==> config.mk <==
export PLATFORM = asap7
export DESIGN_NAME = mux8_rr_arbiter
export DESIGN_NICKNAME = d
export VERILOG_FILES = /design/src/rtl/mux8_arb_pkg.sv /design/src/rtl/rr_pick.sv /design/src/rtl/mux8_rr_arbiter.sv
export SDC_FILE = /design/constraint.sdc
export NUM_CORES = 1
export LEC_CHECK = 0
export BUFFER_PORTS_ARGS = -buffer_cell BUFx4_ASAP7_75t_R
export CAP_MARGIN = 40
export CORE_UTILIZATION = 40
export CORNER = TC
export CTS_CLUSTER_DIAMETER = 20
export DETAILED_ROUTE_END_ITERATION = 12
export PLACE_DENSITY = 0.71
export SLEW_MARGIN = 30
export SYNTH_ARGS = -nofsm -noshare
export SYNTH_HDL_FRONTEND = slang
export SYNTH_SLANG_ARGS = --single-unit
==> constraint.sdc <==
# times in ps, capacitances in fF
create_clock -name clk -period 600 [get_ports clk]
set_input_delay 120 -clock clk [delete_from_list [all_inputs] [get_ports clk]]
set_output_delay 120 -clock clk [all_outputs]
set_load 10 [all_outputs]
==> src/rtl/mux8_arb_pkg.sv <==
// Shared constants, state encoding and one-hot helper for the mux8 round-robin arbiter.
// Pure declarations with no latency; backpressure does not apply.
package mux8_arb_pkg;

  localparam int N_REQ = 8;
  localparam int SEL_W = 3;

  typedef enum logic {
    ARB_IDLE = 1'b0,
    ARB_OWN  = 1'b1
  } arb_state_t;

  function automatic logic [N_REQ-1:0] onehot(input logic [SEL_W-1:0] i);
    return N_REQ'(1) << i;
  endfunction

endpackage

==> src/rtl/rr_pick.sv <==
// Rotating priority encoder: first set req bit at base, base+1, ... (mod 8).
// Purely combinational; no backpressure.
module rr_pick
  import mux8_arb_pkg::*;
(
  input  logic [N_REQ-1:0] req,
  input  logic [SEL_W-1:0] base,
  output logic             found,
  output logic [SEL_W-1:0] idx
);

  // Scan farthest offset first so the offset closest to base overwrites last.
  always_comb begin
    found = 1'b0;
    idx   = '0;
    for (int k = N_REQ - 1; k >= 0; k--) begin
      if (req[base + k[SEL_W-1:0]]) begin
        found = 1'b1;
        idx   = base + k[SEL_W-1:0];
      end
    end
  end

endmodule

==> src/rtl/mux8_rr_arbiter.sv <==
// Round-robin owner select for mux8 with hold limit; grant one edge after req, handover without idle bubble.
// Owner holds until done, req drop, or hold limit with another requester waiting; losers just keep req high.
module mux8_rr_arbiter
  import mux8_arb_pkg::*;
#(
  parameter int unsigned MAX_HOLD = 4
) (
  input  logic             clk,
  input  logic             rst,
  input  logic [N_REQ-1:0] req,
  input  logic             done,
  output logic [SEL_W-1:0] sel,
  output logic [N_REQ-1:0] grant,
  output logic             valid,
  output logic [3:0]       hold_cnt
);

  localparam logic [3:0] HOLD_MAX = 4'(MAX_HOLD);

  arb_state_t       state, state_nxt;
  logic [SEL_W-1:0] ptr, ptr_nxt, base, pick_idx, sel_nxt;
  logic [N_REQ-1:0] grant_nxt;
  logic             pick_found, valid_nxt, release_now;
  logic [3:0]       hold_nxt;

  // During a release the search starts just past the owner, making it last in line.
  assign base = (state == ARB_OWN) ? sel + 3'd1 : ptr;

  assign release_now = done || !req[sel] ||
                       ((hold_cnt == HOLD_MAX) && ((req & ~grant) != '0));

  rr_pick u_pick (
    .req   (req),
    .base  (base),
    .found (pick_found),
    .idx   (pick_idx)
  );

  always_ff @(posedge clk or posedge rst) begin
    if (rst) state <= ARB_IDLE;
    else     state <= state_nxt;
  end

  always_comb begin
    state_nxt = state;
    unique case (state)
      ARB_IDLE: if (pick_found) state_nxt = ARB_OWN;
      ARB_OWN:  if (release_now && !pick_found) state_nxt = ARB_IDLE;
      default:  state_nxt = ARB_IDLE;
    endcase
  end

  always_comb begin
    sel_nxt   = sel;
    grant_nxt = grant;
    valid_nxt = valid;
    hold_nxt  = hold_cnt;
    ptr_nxt   = ptr;
    unique case (state)
      ARB_IDLE: begin
        if (pick_found) begin
          sel_nxt   = pick_idx;
          grant_nxt = onehot(pick_idx);
          valid_nxt = 1'b1;
          hold_nxt  = 4'd1;
        end
      end
      ARB_OWN: begin
        if (release_now) begin
          ptr_nxt = sel + 3'd1;
          if (pick_found) begin
            sel_nxt   = pick_idx;
            grant_nxt = onehot(pick_idx);
            valid_nxt = 1'b1;
            hold_nxt  = 4'd1;
          end else begin
            grant_nxt = '0;
            valid_nxt = 1'b0;
            hold_nxt  = 4'd0;
          end
        end else if (hold_cnt != HOLD_MAX) begin
          hold_nxt = hold_cnt + 4'd1;
        end
      end
      default: ;
    endcase
  end

  always_ff @(posedge clk or posedge rst) begin
    if (rst) begin
      sel      <= '0;
      grant    <= '0;
      valid    <= 1'b0;
      hold_cnt <= '0;
      ptr      <= '0;
    end else begin
      sel      <= sel_nxt;
      grant    <= grant_nxt;
      valid    <= valid_nxt;
      hold_cnt <= hold_nxt;
      ptr      <= ptr_nxt;
    end
  end

endmodule

==> Yosys cells after proc, flatten, opt, wreduce, memory -nomap -nowiden <==
Cells that the tools add are included.
Widths: inputs -> output; s select.
{ "op_classes": {"addsub": 9, "magnitude_cmp": 9, "n_eq_ne": 5, "shifts": 1, "n_mux": 53, "bitwise": 3, "n_reduce_logical": 10} }
{ "ops": {"columns": ["operator", "n"], "rows": [
  ["$lt 3x4->1 const B", 9],
  ["$mux 3", 11],
  ["$bmux 1 s3", 9],
  ["$mux 8", 3],
  ["$mux 1", 22],
  ["$pmux 8 s2", 1],
  ["$add 3x3->3 const B", 4],
  ["$mux 4", 3],
  ["$and 8x8->8", 1],
  ["$not 8->8", 1],
  ["$pmux 4 s2", 1],
  ["$reduce_bool 8->1", 1],
  ["$shl 1x3->8 const A", 1],
  ["$add 3x1->3 const B", 2],
  ["$add 3x2->3 const B", 2],
  ["$pmux 3 s2", 1],
  ["$reduce_and 2->1", 3],
  ["$add 4x1->4 const B", 1],
  ["$eq 4x3->1 const B", 1],
  ["$ne 4x3->1 const B", 1],
  ["$pmux 1 s2", 2],
  ["$ne 3x1->1 const B", 1],
  ["$logic_and 1x1->1", 2],
  ["$logic_not 1->1", 2],
  ["4 further kinds", 5]
]} }
{ "word_totals": {"ff_bits": 20, "out_inout_bits": 16, "elab_cells": 96} }

==> Depth between registers and ports, before layout <==
Gate-level depths: netlist (run 1).
{ "depth": {"word_depth": 17, "ltp_mapped": 13} }

==> By module <==
Synthesis (run 1) repeated with hierarchy kept, for this count alone.
{ "hier_totals": {"cells_unflattened": 257, "hier_area_um2": 30.254} }
{ "by_module_without_submodules": {"columns": ["module", "instances", "cells_each", "area_per_inst_um2", "seq_area_each_um2"], "rows": [
  ["mux8_rr_arbiter", 1, 125, 17.161, 7.582],
  ["rr_pick", 1, 132, 13.093, 0.000]
]} }

==> Worst setup path after synthesis (run 1) <==
No wires, ideal clock.
{ "synth_path": {"kind": "register to register", "start": "reg state", "end": "reg grant[0]", "arrival_time_ps": 412.9, "setup_slack_ps": 163.6, "stages_incl_launch_ff": 12, "path_buffers": 1, "period_less_slack_ps": 436.4, "cell_sequence": "DFFASRHQNx1 BUFx3 INVx1 NAND3x1 OA211x2 OA211x2 AO221x1 OA211x2 OR3x1 AOI21x1 AND2x2 AO32x1"} }
{ "synth_between": {"elab_chain_len": 16} }
{ "synth_rtl": {"columns": ["item", "line", "text"], "rows": [
  ["start, declared", "mux8_rr_arbiter.sv:20", "arb_state_t state, state_nxt;"],
  ["start signal, assigned", "mux8_rr_arbiter.sv:41", "else state <= state_nxt;"],
  ["$mux 3", "mux8_rr_arbiter.sv:27", "assign base = (state == ARB_OWN) ? sel + 3'd1 : ptr;"],
  ["$add 3x3->3", "rr_pick.sv:17, rr_pick.sv:19", null],
  ["$bmux 1 s3", "rr_pick.sv:17", "if (req[base + k[SEL_W-1:0]]) begin"],
  ["$mux 1 (implied by the code)", "rr_pick.sv:17", null],
  ["$mux 3 (8 in a row)", "rr_pick.sv:17", null],
  ["$shl 1x3->8", "mux8_arb_pkg.sv:14", "return N_REQ'(1) << i;"],
  ["$mux 8", "mux8_rr_arbiter.sv:71", "if (pick_found) begin"],
  ["$mux 8", "mux8_rr_arbiter.sv:69", "if (release_now) begin"],
  ["$pmux 8 s2", "mux8_rr_arbiter.sv:59", "unique case (state)"],
  ["end signal, assigned", "mux8_rr_arbiter.sv:98", "grant <= grant_nxt;"],
  ["end, declared", "mux8_rr_arbiter.sv:13", "output logic [N_REQ-1:0] grant,"]
]} }
Several ways; a longest one is shown, not always the timed one. The select of a mux whose other input is x is not followed.
A chain may end at the register's enable or synchronous reset.

==> Worst setup path after layout (run 1) <==
{ "layout_path": {"start": "reg ptr[1]", "end": "reg grant[1]"} }
{ "layout_between": {"elab_chain_len": 16} }
{ "layout_rtl": {"columns": ["item", "line", "text"], "rows": [
  ["start, declared", "mux8_rr_arbiter.sv:21", "logic [SEL_W-1:0] ptr, ptr_nxt, base, pick_idx, sel_nxt;"],
  ["start signal, assigned", "mux8_rr_arbiter.sv:101", "ptr <= ptr_nxt;"],
  ["$mux 3 *", "mux8_rr_arbiter.sv:27", null],
  ["$add 3x3->3", "rr_pick.sv:17, rr_pick.sv:19", null],
  ["$bmux 1 s3", "rr_pick.sv:17", null],
  ["$mux 1 (implied by the code)", "rr_pick.sv:17", null],
  ["$mux 3 (8 in a row)", "rr_pick.sv:17", null],
  ["$shl 1x3->8", "mux8_arb_pkg.sv:14", null],
  ["$mux 8", "mux8_rr_arbiter.sv:71", null],
  ["$mux 8", "mux8_rr_arbiter.sv:69", null],
  ["$pmux 8 s2", "mux8_rr_arbiter.sv:59", null]
]} }
Every way passes the cells marked *; elsewhere a longest branch is shown, timed or not. The select of a mux whose other input is x is not followed.

==> qor.tcl, run 1 <==
set qor(status) {finished clean}
set qor(floorplan.die.width_um) 11.08
set qor(placement.io_buffers) 26
set qor(setup_viol_count_final) 0
set qor(finish.net_count) 311
set qor(tritoncts) {done}
set qor(worstReg2RegEnd) {grant[1]}
set qor(yosys.area_share.adder) 0
set qor(hold_class) {register to register}
set qor(min_path_cells) 1
set qor(timing.reg2reg.worst_path_depth) 11
set qor(clock_tree.htree_level_count) 1
set qor(dr.first_iter.drc_count) 76
set qor(routed_via_density) 7.564
set qor(critical_path.top_delay_family) {simple AND/OR/NAND/NOR gates}
set qor(grt_util_all_layers) 0.07142
set qor(worst_pin_slew_ps) 167.5
set qor(cp.required_ps) 645
set qor(clkSinkCount) 20
set qor(finalCriticalPeriod_ps) 529.7
set qor(worstPathBufferInverterCount) 1
set qor(fp.dieH_um) 11.08
set qor(post_synth_inst_count) 259
set qor(synth_seq_cells) 20
set qor(routed_wirelength_um) 734
set qor(worst_clock_skew_ps) 3.977
set qor(rr_startpoint) {ptr[1]}
set qor(timing.critical_path.mode_cell) {NAND2x1_ASAP7_75t_R}
set qor(seq_area_frac_synth) 0.2298
set qor(path_cells) {NAND2x1 -> OAI21x1 -> BUFx3 -> AO21x1 -> OAI21x1 -> NAND2x1 -> OR4x1 -> OR2x2 -> NAND2x1 -> NOR2x1 -> AO32x1}
set qor(report.final.hold_viol_count) 0
set qor(cts_root_buf) {BUFx2_ASAP7_75t_R}
set qor(synth_xor_xnor_area_share) 0.01989
set qor(final_min_period_over_clock_period) 0.8828
set qor(top_level_pins) 27
set qor(area_growth_syn_to_layout_pct) 15.29
set qor(floorplan.rows) 33
set qor(post_synth_and_or_nand_nor_area_fraction) 0.2324
set qor(grt.overflow.total) 0
set qor(hold_buffers) 0
set qor(drive_gt1_frac) 0.3545
set qor(setup_total_negative_slack_ps) 0
set qor(tritoncts.num_buffers) 3
set qor(hold_path_startpoint) {valid}
set qor(cts_setup_buffers) 0
set qor(cts_resized) 0
set qor(critical_path_depth) 11
set qor(worst_slew_margin_rel) 0.4766
set qor(setup_repair_after_global_routing_missed_its_margin) {no}
set qor(netlist_area_pre_place_um2) 33.00
set qor(antenna_cell_count) 0
set qor(grt_pass1_wl_um) 1158
set qor(grt_pass1_vias) 2447
set qor(post_drt_wl_per_cell_um) 2.011
set qor(via_count) 2761
set qor(grt_start_max_net_pins) 22
set qor(drt_pass1_iterations) 4
set qor(worst_hold_path.endpoint) {valid}
set qor(yosysUniqueCellTypes) 34
set qor(slew_viol_final) 0
set qor(synth-warning-count) 1
set qor(crit_type) {register to register}
set qor(gp_congestion) 0.5773
set qor(highest_attainable_clock_frequency_mhz) 1888
set qor(critPathLaunchType) {register}
set qor(synth_comb_area_leader) {compound AO/OA/AOI/OAI gates}
set qor(route.detailed.drc) 0
set qor(clock_latency_ps) 48
set qor(place.detailed.hpwl_um) 575.1
set qor(floorplan.core_area_um2) 80.35
set qor(r2r_setup_slack_ps) 70
set qor(ctsLongestPathBuffers) 2
set qor(cp_max_fo) 19
set qor(average_cell_area_after_synthesis_um2) 0.1274
set qor(critPathMaxStageDelay_ps) 76
set qor(arrival_time_at_the_worst_endpoint_ps) 575
set qor(fillerInstances) 425
set qor(max-cap-violations) 0
set qor(critical_path.slowest_cell) {DFFASRHQNx1_ASAP7_75t_R}
set qor(start_util) 0.4106
set qor(critPathCaptureType) {register}
set qor(drtAntennaViolNets) 0
set qor(fp.dieArea_um2) 122.8
set qor(layout.cells.most_common_list) {INVx1_ASAP7_75t_R (30), BUFx4_ASAP7_75t_R (26), OA211x2_ASAP7_75t_R (23)}
set qor(mostFrequentLayoutCell) {INVx1_ASAP7_75t_R}
set qor(synth-compound-area-share) 0.4406
set qor(clkTransAtPathRegs_ps) 35
==> cells in the mapped netlist <==
cell type                 n  area [µm²]
NAND3x1_ASAP7_75t_R       3      0.4811
XOR2x1_ASAP7_75t_R        1      0.1750
OR5x1_ASAP7_75t_R         2      0.2333
OA221x2_ASAP7_75t_R       1      0.2333
OR3x1_ASAP7_75t_R         8      0.6998
AND3x1_ASAP7_75t_R        9      0.7873
BUFx3_ASAP7_75t_R         2      0.1750
TIEHIx1_ASAP7_75t_R       1     0.04374
OA222x2_ASAP7_75t_R       1      0.1750
BUFx6f_ASAP7_75t_R        2      0.2916
OA21x2_ASAP7_75t_R       10       1.021
DFFASRHQNx1_ASAP7_75t_R  20       7.582
OR2x2_ASAP7_75t_R         4      0.3499
AOI211x1_ASAP7_75t_R      5      0.8748
INVx1_ASAP7_75t_R        30       1.312
AO32x1_ASAP7_75t_R        9       1.050
AND5x1_ASAP7_75t_R        1      0.1166
OR4x1_ASAP7_75t_R         8      0.8165
AND4x1_ASAP7_75t_R        5      0.5103
AO22x1_ASAP7_75t_R        5      0.6561
AO211x2_ASAP7_75t_R      14       3.266
AND2x2_ASAP7_75t_R       14       1.225
AO21x1_ASAP7_75t_R       15       1.312
AO221x1_ASAP7_75t_R       7       1.021
BUFx2_ASAP7_75t_R        10      0.7290
OAI22x1_ASAP7_75t_R       1      0.1458
NOR2x1_ASAP7_75t_R        8      0.6998
OA211x2_ASAP7_75t_R      23       2.683
NAND2x1_ASAP7_75t_R      18       1.575
AOI21x1_ASAP7_75t_R       8      0.9331
XNOR2x2_ASAP7_75t_R       2      0.3208
OAI21x1_ASAP7_75t_R      10       1.166
OR2x6_ASAP7_75t_R         1      0.1750
XOR2x2_ASAP7_75t_R        1      0.1604
==> how the worst max path moves through the flow <==
stage / startpoint / slack, ps / end
floorplan: state / 164 / grant[0]
CTS: ptr[1] / 80 / grant[1]
finish: ptr[1] / 70 / grant[1]
detailed placement: ptr[1] / 86 / grant[3]
global placement: ptr[1] / 90 / grant[3]
global route: ptr[1] / 56 / grant[1]
==> registers in the layout, summed over array words and instances (netlist names) <==
name,count
grant,8
valid,1
sel,3
ptr,3
state,1
hold_cnt,4
==> worst register-to-register path: stages (launching register included) <==
cell                     delay, ps
DFFASRHQNx1_ASAP7_75t_R         76
NAND2x1_ASAP7_75t_R             44
OAI21x1_ASAP7_75t_R             71
BUFx3_ASAP7_75t_R               55
AO21x1_ASAP7_75t_R              33
OAI21x1_ASAP7_75t_R             27
NAND2x1_ASAP7_75t_R             15
OR4x1_ASAP7_75t_R               57
OR2x2_ASAP7_75t_R               39
NAND2x1_ASAP7_75t_R             39
NOR2x1_ASAP7_75t_R              32
AO32x1_ASAP7_75t_R              38
==> per-stage QoR <==
step	area (µm²)	instances	setup slack, ps	hold slack, ps	utilization
after CTS	38.04	365	79.72	56.54	0.4734
final	38.04	365	70.32	56.81	0.4734
after global routing	38.04	365	56.15	59.06	0.4734
after global placement	37.65	361	89.92	57.05	0.4685
after detailed placement	37.65	361	85.89	58.10	0.4685
after floorplan	33.83	278	163.6	54.92	-
==> cell families after synthesis <==
group	after synthesis
other	1
AO/OA/AOI/OAI	109
AND/OR/NAND/NOR	81
XOR/XNOR	4
buffers and inverters	44
flip-flops	20
==> routing by layer <==
layer	GRT usage	routed length, µm	vias up
M1	-	-	1038
M2	0.1639	261	1516
M3	0.1535	385	187
M4	0.01577	75	20
M5	0.01058	11	0
M6	0	0	0
M7	0	0	-
==> final cells by class <==
class	instances	area, µm²	share of cell area
clock buffers	4	0.3937	0.01035
inverters	30	1.312	0.03450
multi-input cells	194	22.86	0.6010
flip-flops and latches	20	7.582	0.1993
well taps	66	1.925	0.05059
tie cells	20	0.8748	0.02300
repair buffers	31	3.091	0.08126
Power of run 1 is not shown: default switching activity piles up to over one toggle a cycle in this logic, so the estimate is an artifact.
==> run 2: changes to the inputs <==
--- a/config.mk
+++ b/config.mk
@@ -11,7 +11,7 @@
 export CORNER = TC
 export CTS_CLUSTER_DIAMETER = 20
 export DETAILED_ROUTE_END_ITERATION = 12
-export PLACE_DENSITY = 0.71
+export PLACE_DENSITY = 0.73
 export SLEW_MARGIN = 30
 export SYNTH_ARGS = -nofsm -noshare
 export SYNTH_HDL_FRONTEND = slang
==> constraint.sdc (replaced) <==
# times in ps, capacitances in fF
create_clock -name clk -period 450 [get_ports clk]
set_input_delay 90 -clock clk [delete_from_list [all_inputs] [get_ports clk]]
set_output_delay 90 -clock clk [all_outputs]
set_load 10 [all_outputs]
==> run 2 against run 1 <==
  * Clock skew grew 0.41 ps
  * Sequential share of layout area shrank 1.7 points
  * Worst setup slack lost 64 ps
  * Die area is the same
  * Register-to-register slack lost 64 ps
  * Flip-flop and latch count is the same
  * First-iteration DRC count grew 5.3%
  * Non-clock buffer count grew 31
  * Global-route usage is essentially flat
  * Routed wire length grew 3.7%
  * Worst hold slack lost 1.1 ps
==> qor.tcl, run 2 (synthesis gave the netlist of run 1 again) <==
set qor(grt_start_max_net_pins) 31
set qor(slew_viol_final) 0
set qor(routed_via_density) 7.353
set qor(final_area_um2) 41.61
set qor(finalCriticalPeriod_ps) 443.5
set qor(place.detailed.hpwl_um) 602.4
set qor(layout.cells.most_common_list) {BUFx3_ASAP7_75t_R (30), INVx1_ASAP7_75t_R (29), BUFx4_ASAP7_75t_R (26)}
set qor(arrival_time_at_the_worst_endpoint_ps) 487
set qor(clkSinkCount) 20
set qor(highest_attainable_clock_frequency_mhz) 2255
set qor(critPathCaptureType) {register}
set qor(timing.critical_path.mode_cell) {OA211x2_ASAP7_75t_R}
set qor(floorplan.rows) 33
set qor(area_growth_syn_to_layout_pct) 26.11
set qor(worst_slew_margin_rel) 0.4791
set qor(grt_util_all_layers) 0.07105
set qor(critPathLaunchType) {register}
set qor(register_area_um2) 7.582
set qor(start_util) 0.4106
set qor(crit_type) {register to register}
set qor(fillerInstances) 412
set qor(layout_top_registers) {grant (8), hold_cnt (4)}
set qor(tritoncts.num_buffers) 3
set qor(floorplan.die.width_um) 11.08
set qor(path_cells) {XOR2x1 -> BUFx6f -> OA211x2 -> AO211x2 -> OA211x2 -> OR2x6 -> OR4x1 -> OA211x2 -> OA21x2 -> OR2x2 -> AO32x1}
set qor(detailed_place.area_um2) 39.69
set qor(report.final.hold_viol_count) 0
set qor(cp_max_fo) 8
set qor(post_drt_wl_per_cell_um) 1.917
set qor(grt_pass1_vias) 2529
set qor(multi_input_area_um2) 23.31
set qor(placedCellCount) 381
set qor(clock_latency_ps) 47
set qor(cts_root_buf) {BUFx2_ASAP7_75t_R}
set qor(routed-wl-m4_um) 68
set qor(largest_reg_flops) 8
set qor(route.detailed.drc) 0
set qor(clock_tree.htree_level_count) 1
set qor(grt.overflow.total) 0
set qor(critPathMaxStageDelay_ps) 76
set qor(wl_m2_um) 279
set qor(routed_wirelength_um) 761
set qor(dr.first_iter.drc_count) 80
set qor(mostFrequentLayoutCell) {BUFx3_ASAP7_75t_R}
set qor(placement.io_buffers) 26
set qor(clkTransAtPathRegs_ps) 34
set qor(dpl_worst_slack_ps) 3.978
set qor(fp.dieArea_um2) 122.8
set qor(postLayoutSetupSlackWorst_ps) 6.463
set qor(setup_viol_count_final) 0
set qor(setup_total_negative_slack_ps) 0
set qor(gp_congestion) 0.5991
set qor(drive_gt1_frac) 0.4411
set qor(worstPathBufferInverterCount) 1
set qor(top_level_pins) 27
set qor(antenna_cell_count) 0
set qor(setup_repair_after_global_routing_missed_its_margin) {yes}
set qor(finish.cell_count_without_fillers) 397
set qor(fp.dieH_um) 11.08
set qor(drt_pass1_iterations) 4
set qor(status) {finished clean}
set qor(ctsLongestPathBuffers) 2
set qor(worst_clock_skew_ps) 4.386
set qor(critical_path.slowest_cell) {DFFASRHQNx1_ASAP7_75t_R}
set qor(drtAntennaViolNets) 0
set qor(grt_pass1_wl_um) 1170
set qor(floorplan.core_area_um2) 80.35
set qor(hold_class) {register to register}
set qor(finish.net_count) 343
set qor(tritoncts) {done}
set qor(top_register) {grant}
set qor(final_min_period_over_clock_period) 0.9856
set qor(critical_path.top_delay_family) {compound AO/OA/AOI/OAI gates}
set qor(max-cap-violations) 0
set qor(via_count) 2919
set qor(route.m3.wl_um) 393
set qor(cp.required_ps) 493
set qor(worst_pin_slew_ps) 166.7
-- run 2: through the flow --
stage            util  hold WS (ps)
2_1_floorplan       -         54.92
3_3_place_gp   0.4939         57.20
3_5_place_dp   0.4939         57.70
4_1_cts        0.4995         55.93
5_1_grt        0.5179         57.64
6_report       0.5179         55.70
-- run 2: cell type report --
type	count	area share
multi-input combinational	195	0.5603
sequential	20	0.1822
timing repair buffer	62	0.1486
tap	66	0.04625
inverter	30	0.03224
tie	20	0.02102
clock buffer	4	0.009460
-- run 2: layer usage --
metal  vias to the layer above  share of wire  track usage
M4                          24          0.089      0.01445
M2                        1597           0.37       0.1639
M5                           0          0.026      0.01604
M7                           -              0            0
M3                         194           0.52       0.1487
M1                        1104              -            -
M6                           0              0            0
-- run 2: final timing paths --
kind,start,to,slack (ps),depth (start not counted)
setup / recovery,sel[1],grant[2],6,11
hold / removal,valid,valid,56,1
hold reg to reg,valid,valid,56,1
setup reg to reg,sel[1],grant[2],6,11
min in group asynchronous,rst,hold_cnt[1],84,2
max in group asynchronous,rst,grant[5],333,2
-- run 2: timing repair --
action | in CTS | in global routing
pin swaps | 1 | 7
gates cloned | 0 | 3
resized for setup | 1 | 11
setup buffers | 0 | 9
hold buffers | 0 | 0
endpoints found under the setup margin | 8 | 9
Power of run 2 is left out for the same reason.
==> run 3: changes to the inputs <==
--- a/config.mk
+++ b/config.mk
@@ -5,13 +5,15 @@
 export SDC_FILE = /design/constraint.sdc
 export NUM_CORES = 1
 export LEC_CHECK = 0
+export ABC_CLOCK_PERIOD_IN_PS = 420
 export BUFFER_PORTS_ARGS = -buffer_cell BUFx4_ASAP7_75t_R
 export CAP_MARGIN = 40
 export CORE_UTILIZATION = 40
 export CORNER = TC
 export CTS_CLUSTER_DIAMETER = 20
 export DETAILED_ROUTE_END_ITERATION = 12
-export PLACE_DENSITY = 0.73
+export PLACE_DENSITY = 0.71
+export SETUP_SLACK_MARGIN = 50.0
 export SLEW_MARGIN = 30
 export SYNTH_ARGS = -nofsm -noshare
 export SYNTH_HDL_FRONTEND = slang
==> constraint.sdc (replaced) <==
# times in ps, capacitances in fF
create_clock -name clk -period 420 [get_ports clk]
set_input_delay 84 -clock clk [delete_from_list [all_inputs] [get_ports clk]]
set_output_delay 84 -clock clk [all_outputs]
set_load 10 [all_outputs]
==> run 3 against run 2 <==
  * The flow now finishes with violations (negative setup slack)
  * Global-route usage increased by 0.80 points
  * Flip-flop and latch count unchanged
  * Via count grew 2.8%
  * Critical path depth unchanged
  * Sequential share of layout area fell by 1.4 points
  * Worst hold slack got worse by 0.45 ps
  * Fmax up 0.78%
==> qor.tcl, run 3 (synthesis gave the netlist of run 1 again) <==
set qor(floorplan.rows) 33
set qor(drive_gt1_frac) 0.5083
set qor(antenna_cell_count) 0
set qor(postLayoutSetupSlackWorst_ps) -20.11
set qor(failed_checks) {negative setup slack}
set qor(report.final.hold_viol_count) 0
set qor(grt_pass1_wl_um) 1283
set qor(cp_max_fo) 5
set qor(clkSinkCount) 20
set qor(critPathCaptureType) {register}
set qor(layout_top_registers) {grant (8), hold_cnt (4)}
set qor(worstPathBufferInverterCount) 1
set qor(mostFrequentLayoutCell) {BUFx3_ASAP7_75t_R}
set qor(worst_clock_skew_ps) 4.973
set qor(slew_viol_final) 0
set qor(cts_root_buf) {BUFx2_ASAP7_75t_R}
set qor(top_register) {grant}
set qor(clkTransAtPathRegs_ps) 34
set qor(setup_total_negative_slack_ps) -133.2
set qor(routed_via_density) 7.042
set qor(dr.first_iter.drc_count) 84
set qor(tritoncts.num_buffers) 3
set qor(hold_buffers) 0
set qor(arrival_time_at_the_worst_endpoint_ps) 470
set qor(critical_path.slowest_cell) {DFFASRHQNx1_ASAP7_75t_R}
set qor(layout.cells.most_common_list) {BUFx3_ASAP7_75t_R (52), INVx1_ASAP7_75t_R (27), BUFx4_ASAP7_75t_R (26)}
set qor(via_count) 3000
set qor(critical_path.top_delay_family) {compound AO/OA/AOI/OAI gates}
set qor(r2r_setup_slack_ps) -20
set qor(crit_type) {register to register}
set qor(floorplan.die.width_um) 11.08
set qor(floorplan.core_area_um2) 80.35
set qor(clock_latency_ps) 47
set qor(start_util) 0.4106
set qor(final_area_um2) 45.04
set qor(gp_congestion) 0.6119
set qor(fp.dieH_um) 11.08
set qor(placement.io_buffers) 26
set qor(setup_repair_after_global_routing_missed_its_margin) {yes}
set qor(timing.critical_path.mode_cell) {OA211x2_ASAP7_75t_R}
set qor(finalCriticalPeriod_ps) 440.1
set qor(path_cells) {BUFx3 -> OR3x1 -> AND3x2 -> OA211x2 -> OA211x2 -> AO221x1 -> OA211x2 -> OR3x1 -> AOI21x1 -> AND2x2 -> AO32x1}
set qor(area_growth_syn_to_layout_pct) 36.50
set qor(status) {complete, but fails checks}
set qor(post_drt_wl_per_cell_um) 1.862
set qor(clock_tree.htree_level_count) 1
set qor(largest_reg_flops) 8
set qor(drt_pass1_iterations) 4
set qor(routed_wirelength_um) 793
set qor(finish.net_count) 372
set qor(top_level_pins) 27
set qor(grt_start_max_net_pins) 21
set qor(detailed_place.area_um2) 43.17
set qor(fillerInstances) 409
set qor(grt_util_all_layers) 0.07902
set qor(critPathMaxStageDelay_ps) 72
set qor(critPathLaunchType) {register}
set qor(dpl_worst_slack_ps) -18.33
set qor(finalCoreUtilization) 0.5605
set qor(route.detailed.drc) 0
set qor(cp.required_ps) 450
set qor(place.detailed.hpwl_um) 637
set qor(grt.overflow.total) 0
set qor(setup_viol_count_final) 9
set qor(max-cap-violations) 0
set qor(highest_attainable_clock_frequency_mhz) 2272
set qor(ctsLongestPathBuffers) 2
set qor(tritoncts) {done}
set qor(hold_class) {register to register}
set qor(final_min_period_over_clock_period) 1.048
set qor(drtAntennaViolNets) 0
set qor(fp.dieArea_um2) 122.8
set qor(grt_pass1_vias) 2750
set qor(worst_pin_slew_ps) 172.9
set qor(worst_slew_margin_rel) 0.4597
==> run 3: changes by cell type in the layout (fill, tap and decap cells not counted), sizes merged <==
cell	delta
BUF	+30
OA21	-1
==> run 3: area by class of cell <==
class | instances | area, µm² | share of cell area
inverters | 30 | 1.371 | 0.03043
well taps | 66 | 1.925 | 0.04273
tie cells | 20 | 0.8748 | 0.01942
clock buffers | 4 | 0.3937 | 0.008741
flip-flops and latches | 20 | 7.582 | 0.1683
multi-input cells | 194 | 23.65 | 0.5251
repair buffers | 92 | 9.244 | 0.2052
==> run 3: final timing paths <==
path / endpoint / start / cells after the start
min in group asynchronous: hold_cnt[1] / rst / 2
min: valid / valid / 1
max: grant[0] / sel[0] / 11
max in group asynchronous: grant[2] / rst / 2
min reg2reg: valid / valid / 1
max reg2reg: grant[0] / sel[0] / 11
==> run 3: worst reg2reg max path, delay by kind of cell, from the launching register on <==
kind                   cells  stage delay, ps
DFF                        1              72
and+or+nand+nor            4             129
AOI/OAI and AO/OA          6             192
buffers and inverters      1              30
==> run 3: metal layers <==
metal	GRT usage	vias to the layer above	wire length, µm
M3	0.1726	199	416
M4	0.01807	25	79
M6	0	0	0
M7	0	-	0
M5	0.01229	0	13
M1	-	1160	-
M2	0.1768	1616	283
==> run 3: what timing repair did <==
item	in CTS	in global routing
gates cloned	1	0
resized for setup	18	3
hold endpoints to repair	0	0
pin swaps	16	5
setup buffers	2	3
endpoints found under the setup margin	16	16
==> run 3: stage by stage <==
stage / hold slack, ps / cells
floorplan: 54.92 / 278
global placement: 56.68 / 416
global route: 57.07 / 426
detailed placement: 57.40 / 416
CTS: 54.71 / 423
finish: 55.25 / 426
Power of run 3 is left out for the same reason.
